## src/rtl/branch_hazard_ctrl.sv

```systemverilog
// ID-stage branch sequencer: stalls on branch-source hazards, enables resolution, flushes IF/ID on taken.
// Optional statistics counters are built when BRANCH_STATS_EN is defined.
module branch_hazard_ctrl #(
  parameter int REG_ADDR_W     = 5,
  parameter int EX_LOAD_STALL  = 2,
  parameter int EX_ALU_STALL   = 1,
  parameter int MEM_LOAD_STALL = 1,
  parameter int CNT_W          = 32
) (
  input  logic                  clk,
  input  logic                  rst,
  input  logic                  i_enable,
  input  logic [5:0]            i_id_op,
  input  logic [5:0]            i_id_funct,
  input  logic [REG_ADDR_W-1:0] i_id_rs,
  input  logic [REG_ADDR_W-1:0] i_id_rt,
  input  logic                  i_ex_reg_write,
  input  logic                  i_ex_mem_read,
  input  logic [REG_ADDR_W-1:0] i_ex_dst,
  input  logic                  i_mem_mem_read,
  input  logic [REG_ADDR_W-1:0] i_mem_dst,
  input  logic                  i_taken,
  output logic                  o_pc_write,
  output logic                  o_ifid_write,
  output logic                  o_ifid_flush,
  output logic                  o_idex_bubble,
  output logic                  o_branch_en,
  output logic                  o_busy,
  output logic [CNT_W-1:0]      o_taken_count,
  output logic [CNT_W-1:0]      o_stall_count
);

  localparam int MAX_A     = (EX_LOAD_STALL > EX_ALU_STALL) ? EX_LOAD_STALL : EX_ALU_STALL;
  localparam int MAX_STALL = (MAX_A > MEM_LOAD_STALL) ? MAX_A : MEM_LOAD_STALL;
  localparam int CW        = (MAX_STALL > 1) ? $clog2(MAX_STALL + 1) : 1;

  typedef enum logic {IDLE, STALL} state_t;

  state_t        r_state, w_state_nxt;
  logic [CW-1:0] r_cnt, w_cnt_nxt, w_n;
  logic          w_is_br, w_use_rs, w_use_rt;
  logic          w_ex_match, w_mem_match;

  always_comb begin
    w_is_br  = 1'b0;
    w_use_rs = 1'b0;
    w_use_rt = 1'b0;
    case (i_id_op)
      6'b000100, 6'b000101: begin
        w_is_br  = 1'b1;
        w_use_rs = 1'b1;
        w_use_rt = 1'b1;
      end
      6'b000010, 6'b000011: w_is_br = 1'b1;
      6'b000000: begin
        if (i_id_funct == 6'b001000 || i_id_funct == 6'b001001) begin
          w_is_br  = 1'b1;
          w_use_rs = 1'b1;
        end
      end
      default: ;
    endcase
  end

  // r0 is hardwired zero, so it never creates a dependency
  assign w_ex_match  = (w_use_rs && i_id_rs != '0 && i_id_rs == i_ex_dst) ||
                       (w_use_rt && i_id_rt != '0 && i_id_rt == i_ex_dst);
  assign w_mem_match = (w_use_rs && i_id_rs != '0 && i_id_rs == i_mem_dst) ||
                       (w_use_rt && i_id_rt != '0 && i_id_rt == i_mem_dst);

  // MEM-stage ALU results are forwarded to ID, so only a MEM load stalls
  always_comb begin
    if (w_ex_match && i_ex_mem_read)        w_n = CW'(EX_LOAD_STALL);
    else if (w_ex_match && i_ex_reg_write)  w_n = CW'(EX_ALU_STALL);
    else if (w_mem_match && i_mem_mem_read) w_n = CW'(MEM_LOAD_STALL);
    else                                    w_n = '0;
  end

  always_ff @(posedge clk) begin
    if (rst) begin
      r_state <= IDLE;
      r_cnt   <= '0;
    end else begin
      r_state <= w_state_nxt;
      r_cnt   <= w_cnt_nxt;
    end
  end

  always_comb begin
    w_state_nxt   = r_state;
    w_cnt_nxt     = r_cnt;
    o_pc_write    = 1'b0;
    o_ifid_write  = 1'b0;
    o_ifid_flush  = 1'b0;
    o_idex_bubble = 1'b0;
    o_branch_en   = 1'b0;
    if (!rst && i_enable) begin
      case (r_state)
        IDLE: begin
          if (w_is_br && w_n != '0) begin
            o_idex_bubble = 1'b1;
            if (w_n > CW'(1)) begin
              w_cnt_nxt   = w_n - CW'(1);
              w_state_nxt = STALL;
            end
          end else begin
            o_pc_write   = 1'b1;
            o_ifid_write = 1'b1;
            o_branch_en  = w_is_br;
            o_ifid_flush = w_is_br & i_taken;
          end
        end
        STALL: begin
          o_idex_bubble = 1'b1;
          w_cnt_nxt     = r_cnt - CW'(1);
          if (r_cnt <= CW'(1)) w_state_nxt = IDLE;
        end
        default: w_state_nxt = IDLE;
      endcase
    end
  end

  assign o_busy = !rst && (r_state == STALL);

`ifdef BRANCH_STATS_EN
  logic [CNT_W-1:0] r_taken_count, r_stall_count;

  // a bubble is driven only on enabled stall cycles, so it marks exactly the cycles to count
  always_ff @(posedge clk) begin
    if (rst) begin
      r_taken_count <= '0;
      r_stall_count <= '0;
    end else begin
      if (o_ifid_flush)  r_taken_count <= r_taken_count + CNT_W'(1);
      if (o_idex_bubble) r_stall_count <= r_stall_count + CNT_W'(1);
    end
  end

  assign o_taken_count = r_taken_count;
  assign o_stall_count = r_stall_count;
`else
  assign o_taken_count = '0;
  assign o_stall_count = '0;
`endif

endmodule

```

## config.mk

```make
export PLATFORM = ihp-sg13g2
export DESIGN_NAME = branch_hazard_ctrl
export DESIGN_NICKNAME = d
export VERILOG_FILES = /design/src/rtl/branch_hazard_ctrl.sv
export SDC_FILE = /design/constraint.sdc
export NUM_CORES = 1
export LEC_CHECK = 0
export BUFFER_PORTS_ARGS = -buffer_cell sg13g2_buf_2
export CAP_MARGIN = 20
export CORE_MARGIN = 24
export CORE_UTILIZATION = 37
export DETAILED_ROUTE_END_ITERATION = 8
export PLACE_DENSITY = 0.91
export SLEW_MARGIN = 30
export SYNTH_ARGS = -nofsm -noshare
export SYNTH_HDL_FRONTEND = slang
export SYNTH_SLANG_ARGS = --single-unit
```

## constraint.sdc

```tcl
create_clock -name clk -period 1.4 [get_ports clk]
set_clock_uncertainty 0.1 [all_clocks]
set_input_delay 0.21 -clock clk [delete_from_list [all_inputs] [get_ports clk]]
set_output_delay 0.21 -clock clk [all_outputs]
set_load 0.02 [all_outputs]
```

* Word level (Yosys, flattened, before mapping)
Index checks and enable logic that the tools add are counted.
Word-level totals: bits in registers 3, input port bits 39
Operators by class: add/sub/neg operators 2, order comparisons 2, equal/unequal tests 12, muxes and demuxes 26, bitwise gates (word level) 2, reductions and logical operators 23
Operator list (count):
- equality test 5 bit | 4
- 2-to-1 mux 1 bit | 18
- equality test 6 x 2 -> 1 bit, second input constant | 2
- equality test 6 x 3 -> 1 bit, second input constant | 2
- equality test 6 x 4 -> 1 bit, second input constant | 2
- logical AND 1 bit | 12
- nonzero test 5 bit | 2
- one-hot mux 1 bit (2 select lines) | 4
- logical NOT 6 bit | 1
- 2-to-1 mux 2 bit | 3
- inequality test 2 bit, second input constant | 2
- one-hot mux 2 bit (2 select lines) | 1
- OR reduction 4 bit | 1
- subtractor 2 x 1 -> 2 bit, second input constant | 2
- logical OR 1 bit | 3
- AND reduction 3 bit | 1
- > comparator 2 x 1 -> 1 bit, second input constant | 1
- less-or-equal comparator 2 x 1 -> 1 bit, second input constant | 1
- nonzero test 2 bit | 1
- OR reduction 2 bit | 1
- AND 1 bit | 1
- logical NOT 1 bit | 1
- inverter 1 bit | 1

* Longest topological paths before layout
Gate-level depths: netlist of the first run.
depth in word-level cells 16, depth in mapped cells 7, depth with buffers taken out 6

* Worst setup path before layout of the first run
Ideal clock, no wire load.
kind input -> output, start in i_id_rt[2], end out o_pc_write, data arrival time 1201 ps, slack -111 ps, stages on the path 7, buffers on the path 1, path through or4_1 > o21ai_1 > nor4_2 > o21ai_1 > nand2_2 > nor2_1 > buf_1
On the way: cells in the longest elaborated chain, start to end 13
RTL lines:
- start, declared | line 16 | input logic [REG_ADDR_W-1:0] i_id_rt,
- nonzero test 5 bit | line 67, 69
- logical AND 1 bit | line 67, 69
- logical AND 1 bit | line 69 | (w_use_rt && i_id_rt != '0 && i_id_rt == i_mem_dst);
- logical OR 1 bit | line 68 | assign w_mem_match = (w_use_rs && i_id_rs != '0 && i_id_rs == i_mem_dst) ||
- logical AND 1 bit | line 75 | else if (w_mem_match && i_mem_mem_read) w_n = CW'(MEM_LOAD_STALL);
- 2-to-1 mux 1 bit | line 75
- 2-to-1 mux 1 bit | line 74 | else if (w_ex_match && i_ex_reg_write) w_n = CW'(EX_ALU_STALL);
- 2-to-1 mux 2 bit (*) | line 73 | if (w_ex_match && i_ex_mem_read) w_n = CW'(EX_LOAD_STALL);
- nonzero test 2 bit (*) | line 100 | if (w_is_br && w_n != '0) begin
- logical AND 1 bit (*) | line 100
- 2-to-1 mux 1 bit (*) (3 in a row)
- end, declared | line 23 | output logic o_pc_write,
Every way passes the cells marked *; elsewhere a longest branch is shown, timed or not.

* Worst setup path in the final report of the first run
start in i_id_rs[0], end out o_ifid_write
On the way: cells in the longest elaborated chain, start to end 13
RTL lines:
- start, declared | line 15 | input logic [REG_ADDR_W-1:0] i_id_rs,
- nonzero test 5 bit | line 66, 68
- logical AND 1 bit | line 66, 68
- logical AND 1 bit | line 68
- logical OR 1 bit | line 68
- logical AND 1 bit | line 75
- 2-to-1 mux 1 bit | line 75
- 2-to-1 mux 1 bit | line 74
- 2-to-1 mux 2 bit (*) | line 73
- nonzero test 2 bit (*) | line 100
- logical AND 1 bit (*) | line 100
- 2-to-1 mux 1 bit (*) | line 100
- 2-to-1 mux 1 bit (*) | line 98 | case (r_state)
- 2-to-1 mux 1 bit (*) | line 97 | if (!rst && i_enable) begin
- end, declared | line 24 | output logic o_ifid_write,
Marked as above.

==> flow_metrics.py, run 1 <==
metrics = {
    "synth": {
        "syn_area_per_cell_um2": 10.4,
        "synth-simple-area-share_pct": 28.5,
        "yosys_warnings": 1,
        "synthCells": 146,
        "synth_largest_area_cell": "buf_1",
        "netlist_area_um2": 1520,
        "synth_compound_area_share_pct": 9.31,
        "synth_xor_xnor_area_share_pct": 19.1,
        "synth_comb_area_leader": "buffers and inverters",
        "synth_mux_area_share_pct": 0,
        "synth_top_area_share_pct": 31.0,
        "ys_seq_area_share_pct": 9.67,
        "ys_top_cells_by_area": "buf_1 (31%), xnor2_1 (19%), dfrbpq_1 (9.7%)",
        "ys_ff_latch": 3,
        "ys_types": 23,
    },
    "worst_setup_path": {
        "crit_arrival_ns": 1.26,
        "cp-end-kind": "output pin",
        "path_max_fanout": 3,
        "worst_ep_required_time_ns": 1.09,
        "start_kind": "input pin",
        "worst-setup-path-type": "input pin to output pin",
    },
    "sta": {
        "drv_fanout": 0,
        "layout_setup_ws_ns": -0.175,
        "hold_viol": 0,
        "slew_viol_final": 0,
        "max_freq_mhz": 635,
        "finalCritPeriodShare_pct": 112,
        "rsz0062_at_grt": "true",
        "hold_slack_ns": 0.126,
        "fin_setup_tns_ns": -0.714,
        "worst_slew_pin_slew_ns": 0.187,
        "fin_crit_ns": 1.57,
        "finalSetupViolations": 5,
        "slew_headroom_pct": 92.6,
    },
    "grt": {
        "grt_pass1_wl_mm": 7.37,
        "grt_pass1_vias": 896,
        "grt_antenna_before_repair": 0,
        "gr-total-overflow": 0,
        "grt_usage_pct": 5.68,
        "grt_max_degree": 9,
    },
    "outcome": {
        "violations": "setup timing",
        "status": "finished with violations",
    },
    "route": {
        "viasPerCell": 4.12,
        "post-route-drc-count": 0,
        "antenna_left": 0,
        "post_drt_wl_per_cell_um": 25.7,
        "vias": 869,
        "firstDrtPassIters": 4,
        "drtIter0Drc": 45,
        "routed_wl_mm": 5.43,
    },
    "die": {
        "taps": 0,
        "row_count": 16,
        "io-pin-count": 109,
        "dieHeight_um": 112,
        "start_util_pct": 39.4,
        "placeableCoreArea_um2": 3860,
        "die_width_um": 112,
        "die_area_um2": 12600,
    },
    "power_and_ir_drop": {
        "power.internal_uw": 237,
        "power_frac_comb_pct": 52.9,
        "switching_share_pct": 40.3,
        "power_leakage_uw": 0.111,
        "p_per_area_nw_per_um2": 179,
        "switchingPower_uw": 160,
        "seq_power_share_pct": 29.2,
        "ir_drop_mv": 1.28,
        "clkPwrFrac_pct": 17.9,
        "fin_total_pwr_uw": 398,
    },
    "placement": {
        "gp_congestion": 0.579,
        "dp.cells": 206,
        "dp.final_hpwl_mm": 4.90,
        "io_buffer_count": 43,
    },
    "final_layout": {
        "area_growth_pct": 46.4,
        "final_cells": 211,
        "final_util_pct": 57.7,
        "drive_above_1_share_pct": 27.5,
        "nets": 251,
        "final_cell_mix": "tielo (64), buf_2 (41), xnor2_1 (20), buf_1 (17), o21ai_1 (9)",
        "final_common_cell": "tielo",
        "nFillCells": 240,
        "n_antenna_cell": 0,
    },
    "min_path": {
        "min_path_type": "input pin to flop",
    },
    "clock_tree": {
        "path_clk_slew_ns": 0.03,
        "clk-insertion-delay-late_ns": 0.13,
        "cts-root-buf": "buf_2",
        "cts_buffer_depth": 2,
        "numCtsBuffers": 3,
        "cts_tree": "built",
        "ctsHoldBuffers": 0,
        "clock-sinks": 3,
        "htree_levels": 1,
    },
    "flow_run": {
        "cap_violations": 0,
    },
}
## metrics by stage
| stage | setup WS, ns | instance area [um^2] |
|---|---|---|
| floorplan | -0.0212 | 2000 |
| global placement | -0.122 | 2040 |
| detailed placement | -0.117 | 2040 |
| CTS | -0.113 | 2140 |
| global route | -0.255 | 2230 |
| finish | -0.175 | 2230 |
## power by group through the flow
stage / clock, uW / combinational, uW / sequential [uW]
2_1_floorplan: 0 / 150 / 117
3_3_place_gp: 0 / 175 / 117
3_5_place_dp: 0 / 179 / 117
4_1_cts: 72.9 / 187 / 116
5_1_grt: 82.8 / 230 / 116
6_report: 71.1 / 211 / 116
## repair_timing
action / CTS / global route
setup buffers: 1 / 2
pin swaps: 0 / 14
gates cloned: 0 / 0
gates resized for setup: 4 / 6
endpoints found under the setup margin: 5 / 8
## cell families after synthesis
group	Yosys count
xor gates and xnor gates	20
AOI/OAI and AO/OA	15
buffers and inverters	69
other	2
and+or+nand+nor	37
DFF	3
## cell usage after synthesis
master     n
o21ai_1    9
a221oi_1   1
nor4_2     6
nand2_2    1
nand3_1    3
a21oi_1    5
tielo      1
buf_1     65
or3_1      1
nand4_1    2
or2_1      2
nor2_1     4
nand2b_1   2
nor3_2     1
xnor2_1   20
nand3b_1   2
nand2_1    5
nor2b_1    4
or4_1      2
nor4_1     2
inv_1      4
tiehi      1
dfrbpq_1   3
## flip-flops by register name, summed over array words and instances, names as in the netlist
signal   count
r_state      1
r_cnt        2
## cell type report
| class | count | area [um^2] | area share, % |
|---|---|---|---|
| Sequential cell | 3 | 147 | 6.60 |
| Timing Repair Buffer | 61 | 653 | 29.3 |
| Clock buffer | 3 | 27.2 | 1.22 |
| Inverter | 4 | 21.8 | 0.978 |
| Tie cell | 67 | 486 | 21.8 |
| Multi-Input combinational cell | 72 | 885 | 39.8 |
| Clock inverter | 1 | 5.44 | 0.244 |
## routing by layer
layer | GRT usage (%) | up-vias | wire length, um
Metal4 | 0 | 0 | 113
Metal1 | - | 481 | -
Metal5 | 0 | - | 0
Metal2 | 16.1 | 371 | 3290
Metal3 | 7.68 | 17 | 2030
## final timing paths
path | start | endpoint | slack (ns) | cells after the start
worst max register to register | r_state$_SDFFE_PP0P_ | r_cnt[1]$_SDFFE_PP0P_ | 0.42 | 4
worst min register to register | r_cnt[1]$_SDFFE_PP0P_ | r_cnt[1]$_SDFFE_PP0P_ | 0.28 | 2
worst max-delay path | i_id_rs[0] | o_ifid_write | -0.17 | 10
worst min-delay path | rst | r_state$_SDFFE_PP0P_ | 0.13 | 2
## worst max-delay path, stage by stage
cell and delay [ns]:
buf_16 0.06, or4_1 0.21, o21ai_1 0.15, buf_1 0.12, nor4_2 0.04, nor3_2 0.11, nand2_2 0.09, buf_1 0.09
nor2_2 0.09, buf_8 0.11
Note: power is estimated with default switching activity, not from simulation.
==> run 2: changes to the inputs <==
Settings changed: SETUP_SLACK_MARGIN set to 0.05.
==> run 2 against run 1 <==
The flow still finishes with violations (setup timing). Critical path depth down 2. Power down 1.0%. Design area down 0.65%. Sequential power about the same. Wire length up 0.42%. Register-to-register slack better by 0.05 ns. Count of clock-buffer cells in the layout unchanged. Global-route usage up 0.16 points.
==> flow_metrics.py, run 2 (synthesis gave the netlist of run 1 again) <==
metrics = {
    "worst_setup_path": {
        "worst_ep_required_time_ns": 1.09,
        "cp-end-kind": "output pin",
        "r2r_setup_slack_ns": 0.47,
        "crit_arrival_ns": 1.21,
        "start_kind": "input pin",
        "path_max_fanout": 3,
        "worst-setup-path-type": "input pin to output pin",
    },
    "sta": {
        "layout_setup_ws_ns": -0.116,
        "worst_slew_pin_slew_ns": 0.194,
        "fin_setup_tns_ns": -0.535,
        "fin_crit_ns": 1.52,
        "finalCritPeriodShare_pct": 108,
        "max_freq_mhz": 660,
        "slew_viol_final": 0,
        "drv_fanout": 0,
        "hold_viol": 0,
        "finalSetupViolations": 5,
        "slew_headroom_pct": 92.3,
        "rsz0062_at_grt": "true",
    },
    "power_and_ir_drop": {
        "power_leakage_uw": 0.108,
        "ir_drop_mv": 0.834,
        "p_per_area_nw_per_um2": 178,
        "fin_total_pwr_uw": 394,
    },
    "route": {
        "antenna_left": 0,
        "wl_metal3_mm": 1.85,
        "post_drt_wl_per_cell_um": 25.6,
        "wl_metal4_um": 88,
        "metal2Wirelength_mm": 3.51,
        "firstDrtPassIters": 4,
        "vias": 872,
        "drtIter0Drc": 74,
        "viasPerCell": 4.09,
        "routed_wl_mm": 5.45,
        "post-route-drc-count": 0,
    },
    "die": {
        "row_count": 16,
        "dieHeight_um": 112,
        "die_width_um": 112,
        "placeableCoreArea_um2": 3860,
        "start_util_pct": 39.4,
        "die_area_um2": 12600,
        "taps": 0,
        "io-pin-count": 109,
    },
    "flow_run": {
        "cap_violations": 0,
    },
    "clock_tree": {
        "clock-sinks": 3,
        "clk-insertion-delay-late_ns": 0.13,
        "cts-root-buf": "buf_2",
        "numCtsBuffers": 3,
        "cts_tree": "built",
        "cts_buffer_depth": 2,
        "htree_levels": 1,
        "path_clk_slew_ns": 0.03,
    },
    "final_layout": {
        "nets": 253,
        "largest-register": "r_cnt",
        "final_cell_mix": "tielo (64), buf_2 (49), xnor2_1 (20), buf_1 (14), o21ai_1 (9)",
        "final_common_cell": "tielo",
        "n_antenna_cell": 0,
        "area_growth_pct": 45.5,
        "nFillCells": 253,
        "reg_top3": "r_cnt x2, r_state x1",
        "drive_above_1_share_pct": 30.0,
        "largest_register_ffs": 2,
    },
    "placement": {
        "dp.final_hpwl_mm": 5.02,
        "io_buffer_count": 43,
        "gp_congestion": 0.575,
    },
    "grt": {
        "grt_antenna_before_repair": 0,
        "grt_pass1_wl_mm": 7.59,
        "gr-total-overflow": 0,
        "grt_pass1_vias": 933,
        "grt_max_degree": 9,
        "grt_usage_pct": 5.83,
    },
    "outcome": {
        "status": "finished with violations",
        "violations": "setup timing",
    },
    "min_path": {
        "min_path_type": "input pin to flop",
    },
}
==> run 2: path summary, 6_finish.rpt <==
kind	start	end	cells after the start
worst max-delay path	i_id_rs[2]	o_branch_en	8
worst min-delay path	rst	r_state$_SDFFE_PP0P_	2
worst max register to register	r_state$_SDFFE_PP0P_	r_cnt[1]$_SDFFE_PP0P_	4
worst min register to register	r_cnt[1]$_SDFFE_PP0P_	r_cnt[1]$_SDFFE_PP0P_	2
==> run 2: critical path, cell delays in order <==
cell and delay (ns):
buf_16 0.06, or4_1 0.21, o21ai_1 0.14, nor4_2 0.08
o21ai_1 0.15, nand2_2 0.10, nor4_2 0.13, buf_2 0.13
==> run 2: report_power, final <==
group / switching, uW / internal [uW]
clock: 25.6 / 43.8
combinational: 134 / 73.7
sequential: 0.0538 / 116
total: 160 / 234
==> run 2: layer usage <==
layer / vias to the layer above / GRT usage (%) / share of wire [%]
Metal1: 486 / - / -
Metal5: - / 0 / 0
Metal4: 0 / 0 / 1.6
Metal2: 367 / 17.7 / 64
Metal3: 19 / 6.96 / 34
==> run 2: area by class of cell <==
| type | count | area (um^2) | share of cell area, % |
|---|---|---|---|
| clock buffers | 3 | 27.2 | 1.23 |
| clock inverters | 1 | 5.44 | 0.246 |
| inverters | 4 | 21.8 | 0.984 |
| multi-input cells | 72 | 891 | 40.3 |
| flip-flops and latches | 3 | 147 | 6.64 |
| tie cells | 67 | 486 | 22.0 |
| repair buffers | 63 | 633 | 28.6 |
==> run 2: repair_timing <==
item,CTS,global route
setup buffers,1,2
endpoints found under the setup margin,5,8
resized for setup,2,10
hold buffers,0,0
pin swaps,0,8
==> run 2: metrics by stage <==
stage | instance area (um^2) | std cells | hold WS (ns) | worst slack [ns] | util (%)
floorplan | 2000 | 211 | 0.163 | -0.0130 | -
finish | 2210 | 213 | 0.125 | -0.116 | 57.3
CTS | 2140 | 214 | 0.123 | -0.106 | 55.4
detailed placement | 2060 | 209 | 0.266 | -0.108 | 53.4
global route | 2210 | 213 | 0.124 | -0.218 | 57.3
global placement | 2060 | 209 | 0.264 | -0.110 | 53.4
==> run 3: changes to the inputs <==
Settings changed: ABC_AREA set to 1, CORE_UTILIZATION 37 to 38, PLACE_DENSITY 0.91 to 0.93.
==> run 3 against run 2 <==
Count of clock-buffer cells in the layout unchanged. Non-clock buffer count decreased by 1. Sequential share of layout area decreased by 0.39 points. Cell count increased by 9.4%. Global-route usage decreased by 0.43 points. Clock power decreased by 4.6%. The run still ends with setup timing unresolved.
==> flow_metrics.py, run 3 <==
metrics = {
    "clock_tree": {
        "cts-root-buf": "buf_2",
        "htree_levels": 1,
        "numCtsBuffers": 3,
        "ctsHoldBuffers": 0,
        "clk-insertion-delay-late_ns": 0.13,
        "path_clk_slew_ns": 0.03,
        "clock-sinks": 3,
        "cts_buffer_depth": 2,
        "cts_tree": "built",
    },
    "route": {
        "metal2Wirelength_mm": 3.19,
        "wl_metal3_mm": 2.18,
        "vias": 916,
        "post_drt_wl_per_cell_um": 23.4,
        "antenna_left": 0,
        "viasPerCell": 3.93,
        "drtIter0Drc": 42,
        "wl_metal4_um": 82,
        "routed_wl_mm": 5.46,
        "post-route-drc-count": 0,
        "firstDrtPassIters": 4,
    },
    "worst_setup_path": {
        "crit_slowest_cell": "or2_1",
        "crit_arrival_ns": 1.13,
        "path_max_fanout": 3,
        "critPathMaxStageDelay_ns": 0.11,
        "start_kind": "input pin",
        "worst-setup-path-type": "input pin to output pin",
        "r2r_setup_slack_ns": 0.52,
        "crit_chain": "buf_16 > or2_1 > nor3_2 > nor2_2 > nand3_1 > nand2_2 > buf_2 > a21oi_2 > nand2_2 > nor2_2 > buf_8",
        "cp-end-kind": "output pin",
        "worst_ep_required_time_ns": 1.09,
    },
    "sta": {
        "layout_setup_ws_ns": -0.0406,
        "max_freq_mhz": 694,
        "worst_slew_pin_slew_ns": 0.142,
        "drv_fanout": 0,
        "rsz0062_at_grt": "true",
        "fin_setup_tns_ns": -0.137,
        "finalCritPeriodShare_pct": 103,
        "fin_crit_ns": 1.44,
        "hold_viol": 0,
        "slew_headroom_pct": 94.3,
        "slew_viol_final": 0,
        "finalSetupViolations": 4,
    },
    "die": {
        "start_util_pct": 40.4,
        "dieHeight_um": 112,
        "placeableCoreArea_um2": 3830,
        "die_width_um": 112,
        "taps": 0,
        "io-pin-count": 109,
        "row_count": 16,
        "die_area_um2": 12500,
    },
    "power_and_ir_drop": {
        "power_frac_comb_pct": 54.1,
        "power.internal_uw": 241,
        "seq_power_share_pct": 29.2,
        "p_per_area_nw_per_um2": 169,
        "switching_share_pct": 39.3,
        "clkPwrFrac_pct": 16.7,
        "switchingPower_uw": 156,
        "ir_drop_mv": 2.23,
        "power_leakage_uw": 0.107,
    },
    "synth": {
        "ys_ff_latch": 3,
        "synth_most_common_cell": "buf_1",
        "synth_largest_area_cell": "buf_1",
        "synth_top_area_share_pct": 30.5,
        "syn_area_per_cell_um2": 9.27,
        "netlist_area_um2": 1550,
        "ys.flop_type": "dfrbpq_1",
        "yosys_warnings": 1,
        "synth_common_cells": "buf_1 (65), nand2_1 (16), nor2_1 (15), xor2_1 (13), inv_1 (11)",
        "ys_types": 22,
        "ys_top_cells_by_area": "buf_1 (30%), xor2_1 (12%), dfrbpq_1 (9.5%)",
        "ys_seq_area_share_pct": 9.50,
        "synthCells": 167,
    },
    "final_layout": {
        "final_area_um2": 2350,
        "largest_register_ffs": 2,
        "nets": 273,
        "n_antenna_cell": 0,
        "final_cell_mix": "tielo (64), buf_2 (42), buf_1 (14), xor2_1 (13)",
        "largest-register": "r_cnt",
        "final_common_cell": "tielo",
        "final_util_pct": 61.3,
        "final_cells": 233,
        "area_growth_pct": 51.7,
        "drive_above_1_share_pct": 32.6,
        "reg_top3": "r_cnt x2, r_state x1",
    },
    "grt": {
        "grt_pass1_vias": 896,
        "gr-total-overflow": 0,
        "grt_pass1_wl_mm": 7.04,
        "grt_antenna_before_repair": 0,
        "grt_max_degree": 6,
        "grt_usage_pct": 5.40,
    },
    "outcome": {
        "status": "finished with violations",
        "violations": "setup timing",
    },
    "min_path": {
        "min_path_type": "input pin to flop",
    },
    "placement": {
        "io_buffer_count": 43,
        "place_area_um2": 2070,
        "gp_congestion": 0.588,
        "dp.cells": 227,
        "dp.final_hpwl_mm": 4.84,
    },
    "flow_run": {
        "cap_violations": 0,
    },
}
## run 3: worst paths after layout
kind | start | end | cells after the start
min reg2reg | r_cnt[1]$_SDFFE_PP0P_ | r_cnt[1]$_SDFFE_PP0P_ | 2
min | rst | r_cnt[0]$_SDFFE_PP0P_ | 4
max | i_id_rt[4] | o_ifid_write | 11
max reg2reg | r_state$_SDFFE_PP0P_ | r_cnt[1]$_SDFFE_PP0P_ | 7
## run 3: timing repair
action | in CTS | in global routing
setup endpoints to repair | 5 | 7
pin swaps | 4 | 18
gates resized for setup | 4 | 26
setup buffers | 1 | 2
## run 3: logic make-up after synthesis
logic type      Yosys count  share of synthesized area [%]
flops                     3                           9.50
compound gates            7                           4.34
buf+inv                  76                           34.3
simple gates             59                           32.1
xor+xnor                 20                           18.8
other cells               2                          0.938
## run 3: metrics by stage
step | worst slack (ns) | hold slack, ns | total power, uW
3_5_place_dp | -0.0673 | 0.230 | 293
4_1_cts | -0.0434 | 0.194 | 362
2_1_floorplan | 0.0914 | 0.198 | 267
3_3_place_gp | -0.0633 | 0.221 | 289
6_report | -0.0406 | 0.193 | 398
5_1_grt | -0.131 | 0.216 | 424
## run 3: power groups by stage
stage / Combinational [uW] / Clock [uW] / Sequential, uW
floorplan: 150 / 0 / 117
global placement: 172 / 0 / 117
detailed placement: 175 / 0 / 117
CTS: 178 / 67.8 / 116
global route: 234 / 73.3 / 116
finish: 215 / 66.3 / 116
## run 3: final cells by class
cell class | count | area (um^2)
multi-input cells | 86 | 940
clock inverters | 1 | 5.44
tie cells | 67 | 486
repair buffers | 62 | 680
clock buffers | 3 | 27.2
inverters | 11 | 61.7
flip-flops and latches | 3 | 147
fillers | 220 | 1480
## run 3: worst max-delay path, delay by kind of cell
family / cells / cell delay (ns)
compound gates: 1 / 0.07
buf+inv: 3 / 0.26
simple gates: 7 / 0.60
## run 3: metal layers
| metal | track usage (%) | part of all wire, % | vias to the layer above |
|---|---|---|---|
| Metal1 | - | - | 515 |
| Metal5 | 0 | 0 | - |
| Metal2 | 14.9 | 59 | 381 |
| Metal4 | 0 | 1.5 | 0 |
| Metal3 | 7.63 | 40 | 20 |
